### src/rtl/bk_pipe_adder.sv
// Pipelined Brent-Kung prefix adder with valid/ready flow control and multi-word carry chaining.
// Prefix levels are split into STAGES register groups; a global stall holds every stage.
module bk_pipe_adder #(
    parameter int WIDTH  = 32,
    parameter int STAGES = 2
) (
    input  logic             clk,
    input  logic             rst_n,
    input  logic             in_valid,
    output logic             in_ready,
    input  logic [WIDTH-1:0] in_a,
    input  logic [WIDTH-1:0] in_b,
    input  logic             in_cin,
    input  logic             in_chain,
    output logic             out_valid,
    input  logic             out_ready,
    output logic [WIDTH-1:0] out_sum,
    output logic             out_cout,
    output logic             out_ovf,
    output logic             busy
);
    localparam int LOG    = $clog2(WIDTH);
    localparam int LEVELS = 2 * LOG - 1;
    localparam int BASE   = LEVELS / STAGES;
    localparam int EXTRA  = LEVELS % STAGES;

    typedef struct packed {
        logic [WIDTH-1:0] g;
        logic [WIDTH-1:0] p;
        logic [WIDTH-1:0] pb;
        logic             cin;
    } stage_t;

    // First level of group s; the leading EXTRA groups take one extra level.
    function automatic int grp_lo(input int s);
        return s * BASE + ((s < EXTRA) ? s : EXTRA);
    endfunction

    function automatic stage_t bk_level(input int l, input stage_t x);
        stage_t y;
        int     d;
        y = x;
        d = (l < LOG) ? (2 << l) : (1 << (2 * LOG - 1 - l));
        for (int i = 0; i < WIDTH; i++) begin
            if ((l < LOG) ? ((i + 1) % d == 0) : (((i + 1) % d == d / 2) && (i >= d))) begin
                y.g[i] = x.g[i] | (x.p[i] & x.g[i-d/2]);
                y.p[i] = x.p[i] & x.p[i-d/2];
            end
        end
        return y;
    endfunction

    logic [STAGES:1] vld_pipe;
    stage_t          stg_q [1:STAGES];
    stage_t          stg_d [1:STAGES];
    stage_t          src;
    logic            advance, accept, chain_block, cin_eff;
    logic            carry_q, carry_known;
    logic [WIDTH-1:0] carry;

    assign out_valid   = vld_pipe[STAGES];
    assign busy        = |vld_pipe;
    assign advance     = ~out_valid | out_ready;
    assign chain_block = in_chain & (busy | ~carry_known);
    assign in_ready    = advance & ~chain_block;
    assign accept      = in_valid & in_ready;
    assign cin_eff     = in_chain ? carry_q : in_cin;

    always_comb begin
        logic [WIDTH-1:0] pb;
        pb      = in_a ^ in_b;
        src     = '0;
        src.pb  = pb;
        src.p   = pb;
        src.g   = in_a & in_b;
        src.g[0] = (in_a[0] & in_b[0]) | (pb[0] & cin_eff);
        src.cin = cin_eff;
    end

    // Each stage applies its own slice of levels to the previous stage's registers.
    always_comb begin : prefix
        stage_t cur;
        stg_d = '{default: '0};
        cur   = src;
        for (int s = 0; s < STAGES; s++) begin
            for (int l = 0; l < LEVELS; l++)
                if (l >= grp_lo(s) && l < grp_lo(s + 1)) cur = bk_level(l, cur);
            stg_d[s+1] = cur;
            cur        = stg_q[s+1];
        end
    end

    always_ff @(posedge clk or negedge rst_n) begin
        if (!rst_n) begin
            vld_pipe    <= '0;
            carry_q     <= 1'b0;
            carry_known <= 1'b0;
            for (int s = 1; s <= STAGES; s++) stg_q[s] <= '0;
        end else begin
            if (advance) begin
                vld_pipe[1] <= accept;
                if (accept) stg_q[1] <= stg_d[1];
                for (int s = 2; s <= STAGES; s++) begin
                    vld_pipe[s] <= vld_pipe[s-1];
                    if (vld_pipe[s-1]) stg_q[s] <= stg_d[s];
                end
            end
            if (out_valid & out_ready) begin
                carry_q     <= out_cout;
                carry_known <= 1'b1;
            end
        end
    end

    assign carry    = {stg_q[STAGES].g[WIDTH-2:0], stg_q[STAGES].cin};
    assign out_sum  = stg_q[STAGES].pb ^ carry;
    assign out_cout = stg_q[STAGES].g[WIDTH-1];
    assign out_ovf  = carry[WIDTH-1] ^ stg_q[STAGES].g[WIDTH-1];
endmodule

### config.mk
export PLATFORM = ihp-sg13g2
export DESIGN_NAME = bk_pipe_adder
export DESIGN_NICKNAME = d
export VERILOG_FILES = /design/src/rtl/bk_pipe_adder.sv
export SDC_FILE = /design/constraint.sdc
export NUM_CORES = 1
export LEC_CHECK = 0
export BUFFER_PORTS_ARGS = -buffer_cell sg13g2_buf_2
export CAP_MARGIN = 20
export CELL_PAD_IN_SITES_DETAIL_PLACEMENT = 1
export CELL_PAD_IN_SITES_GLOBAL_PLACEMENT = 2
export CORE_AREA = 22 22 211 177
export CTS_BUF_LIST = sg13g2_buf_8
export CTS_CLUSTER_DIAMETER = 200
export DETAILED_ROUTE_END_ITERATION = 12
export DIE_AREA = 0 0 233 199
export PLACE_DENSITY = 0.87
export SETUP_SLACK_MARGIN = 0.4
export SKIP_CTS_REPAIR_TIMING = 1
export SYNTH_ARGS = -nofsm -noshare
export SYNTH_HDL_FRONTEND = slang
export SYNTH_SLANG_ARGS = --single-unit
### constraint.sdc
create_clock -name clk -period 2.35 [get_ports clk]
set_input_delay 0.47 -clock clk [delete_from_list [all_inputs] [get_ports clk]]
set_output_delay 0.47 -clock clk [all_outputs]
set_load 0.01 [all_outputs]
# Yosys cells after proc, flatten, opt, wreduce, memory -nomap -nowiden
# Cells that the tools add are included.
# classes
n_mux	1
bitwise	160
n_reduce_logical	3
# op_table
op	n
$and 1x1->1	93
$xor 32x32->32	2
$or 1x1->1	60
$and 32x32->32	1
$reduce_and 2->1	2
$not 1->1	3
$reduce_or 2->1	1
$mux 1	1
$xor 1x1->1	1
# totals
ff_bits	165
inputBits	70
out_inout_bits	37
wordCells	174

# Logic depth before layout (Yosys ltp)
# depth
depth_word	13
mapped_depth	9
ltp_nobuf	7

# Least setup slack after synthesis
# OpenSTA, ideal clock, no wires.
# synth_timing
path_kind	input to register
start	input port in_b[10]
end	register stg_q, in the netlist stg_d[96]
setup_ps	132
arrival_time_ps	1325
required_ps	2218
path_slack_ps	893
cell_stages	8
cell_sequence	buf_8 > a21o_1 > a221oi_1 > nor3_1 > nor4_1 > o21ai_1 > a221oi_1 > a221oi_1
# synth_via
elab_chain_cells	9
# synth_lines
item	line_no	text
start, declared	12	input logic [WIDTH-1:0] in_b,
$and 32x32->32 or $xor 32x32->32 (tied branches)	75, 71	
$and 1x1->1 (on tied branches)	46, 47	
$or 1x1->1 or $and 1x1->1 (tied branches)	46	y.g[i] = x.g[i] | (x.p[i] & x.g[i-d/2]);
$or 1x1->1	46	
$and 1x1->1	46	
$or 1x1->1	46	
$or 1x1->1 *	46	
$and 1x1->1 *	46	
$or 1x1->1 *	46	
end signal, assigned by index	105	if (vld_pipe[s-1]) stg_q[s] <= stg_d[s];
end, declared	54	stage_t stg_q [1:STAGES];
# Every way passes the cells marked *; elsewhere a longest branch is shown, timed or not.
# A chain may end at the register's enable or synchronous reset.

# Worst setup path in the final report
# layout_timing
start	input port in_a[5]
end	register stg_q, in the netlist stg_d[96]
# layout_via
elab_chain_cells	10
# layout_lines
item	line_no	text
start, declared	11	input logic [WIDTH-1:0] in_a,
$xor 32x32->32	71	pb = in_a ^ in_b;
$and 1x1->1	46	
$or 1x1->1	46	
$and 1x1->1	46	
$or 1x1->1	46	
$or 1x1->1 *	46	
$and 1x1->1 *	46	
$or 1x1->1 *	46	
$and 1x1->1 *	46	
$or 1x1->1 *	46	
# Marked as above.

==> run metrics <==
run status=finished, violations left; commonest non-fill, non-tap cell in the layout=dfrbpq_1; Total Wirelength=~24 mm; vias in the first global route=5,678; Max Slew Vio Count=0; maximum vdd drop=between 5 and 6 mV; Pre-antenna DRT Iters=4; WL/cell=29.5 um; clock power share=between 20% and 30%; Comb pwr share=around 20%; largest net degree at the start of global routing=17; max_cap viols=0; DP Cell Count=758; row count=40; Max clock buf depth=3; Area growth, synth to finish=19.1%; initial antenna violation count=0; Routed Antenna Nets=0; first-pass GRT wire length=about 38 mm; critical path class=input port to register; Core Area=28,500 um2; CP max FO=3; GRT Util Overall=between 7 and 8%; # clock sinks=145; Diodes inserted=0; crit path time final=between 1.5 and 2 ns; register area share after synthesis=between 50% and 60%; area leader, netlist=dfrbpq_1; share of cells above drive strength 1=between 20% and 30%; register share of total power=between 50 and 60%; Seq cells post-synth=between 100 and 150; NetSw=around 2000 uW; max-fanout violation count=1; pwr/cell area=around 620 nW/um2; Post-Synthesis Cells=between 600 and 700; Final Hold Vio Count=0; Slew @ Worst Pin=approximately 0.26 ns; Tap Count=0; CP Capture Type=register; P_int=7080 uW; Final GP Congestion=~0.53; clk slew on worst S/H paths=approximately 0.030 ns; failing checks=max-fanout violations; Overflow after GRT=0; die span in y=slightly below 200 um; most frequent cells in the layout=dfrbpq_1, buf_2, nand2_1, o21ai_1, mux2_1; Final Skew=about 0.0078 ns; Finished Cell Area=14,700 um2; synth top area cells=dfrbpq_1, mux2_1, o21ai_1; Req. time, crit path=approximately 2.5 ns; via count=~5,000; vias per cell=6.12; Syn Nets=roughly 700; Worst Hold Class=register to register; Slew HR=between 80% and 90%; worst skew pair latency=slightly above 0.3 ns; CTS Buf Count=49; Root Buffer=buf_8; setup TNS=0 ns; CTS tree=built; non-filler cells in the finished layout=822; H-tree levels=5; I/O Buffers=106; RSZ-0062 raised after global routing=false; DRC violations left=0; post-DP HPWL=18.8 mm; Arr. time, crit path=approximately 1.8 ns; nets@finish=about 900; Post-Syn Area=12,400 um2; startpoint types=input port; Die X=about 230 um; leakage=roughly 0.89 uW; Final setup viols=0; Die Area=between 40,000 and 50,000 um2; Sw Ratio=about 22%; io pins=about 110; Netlist cell types=28; period utilization=between 60% and 70%; Initial Util=a little over two fifths; Synth top area share=between 50 and 60%; Ys Warns=1; f_max=slightly above 0.6 GHz; DP Area=between 10,000 and 15,000 um2; Mean Syn Cell Area=between 15 and 20 um2; DRT iter0 DRCs=around 230
==> power groups by stage <==
stage	registers [uW]	clock network [uW]	logic, uW
floorplan	4840	0	1130
global placement	4930	0	1840
detailed placement	4980	0	1890
CTS	4960	2380	1910
global route	5010	2500	2060
finish	4940	2350	1840
==> through the flow <==
stage / utilization, % / total power (uW) / worst slack (ns) / hold slack, ns
2_1_floorplan: - / 5970 / 0.893 / 0.262
3_3_place_gp: 47.4 / 6770 / 0.557 / 0.272
3_5_place_dp: 47.4 / 6870 / 0.383 / 0.276
4_1_cts: 51.7 / 9240 / 0.703 / 0.283
5_1_grt: 51.7 / 9570 / 0.609 / 0.299
6_report: 51.7 / 9130 / 0.740 / 0.283
==> cell usage after synthesis, drive strengths merged <==
cell    instances
dfrbpq        145
nand2          96
o21ai          85
mux2           71
xor2           43
a21oi          28
buf            28
a21o           22
xnor2          22
nor2           17
or2            12
inv            11
a221oi          7
nor3            7
and2            6
and3            4
or3             4
nand3           3
nand4           3
nor4            3
nand2b          2
a22oi           1
or4             1
==> kinds of logic (layout without fill, tap and decap cells) <==
kind of cell              after synthesis  in the layout  synth area share (%)
and+or+nand+nor                       158            158                  10.4
xor gates and xnor gates               65             65                  7.62
DFF                                   145            145                  57.4
buffers and inverters                  39            240                  2.75
muxes                                  71             71                  10.4
AOI/OAI and AO/OA                     143            143                  11.4
==> area by class of cell <==
type / count / area [um2]
Multi-Input combinational cell: 437 / 4940
Sequential cell: 145 / 7100
Clock buffer: 49 / 1160
Inverter: 11 / 59.9
Fill cell: 1815 / 13800
Clock inverter: 15 / 81.6
Timing Repair Buffer: 165 / 1410
==> worst max-delay path: stages <==
cell      delay (ns)
buf_2           0.07
xor2_1          0.14
nand2_1         0.17
nor4_1          0.25
o21ai_1         0.15
o21ai_1         0.21
a221oi_1        0.15
a221oi_1        0.16
==> metal layers <==
metal	global-route usage [%]	up-vias	routed length, um
Metal1	-	2647	-
Metal2	17.7	2354	13300
Metal3	11.5	30	10900
Metal4	0	0	93
Metal5	0	-	0
==> state kept, by name, indices dropped and copies added, names as in the netlist <==
name         count
stg_q           51
prefix.cur      32
out_cout         1
stg_d           25
carry_known      1
vld_pipe         2
carry_q          1
carry           32
==> path summary, 6_finish.rpt <==
path,from,to,slack [ns],cells after the start
worst min register to register,stg_d[28],stg_d[28],0.28,2
max in group asynchronous,rst_n,prefix.cur[27],1.19,4
worst max-delay path,in_a[5],stg_d[96],0.74,8
min in group asynchronous,rst_n,stg_q[173],0.55,2
worst min-delay path,stg_d[28],stg_d[28],0.28,2
worst max register to register,vld_pipe[1],stg_q[149],0.84,8
(Power assumes the default switching activity.)
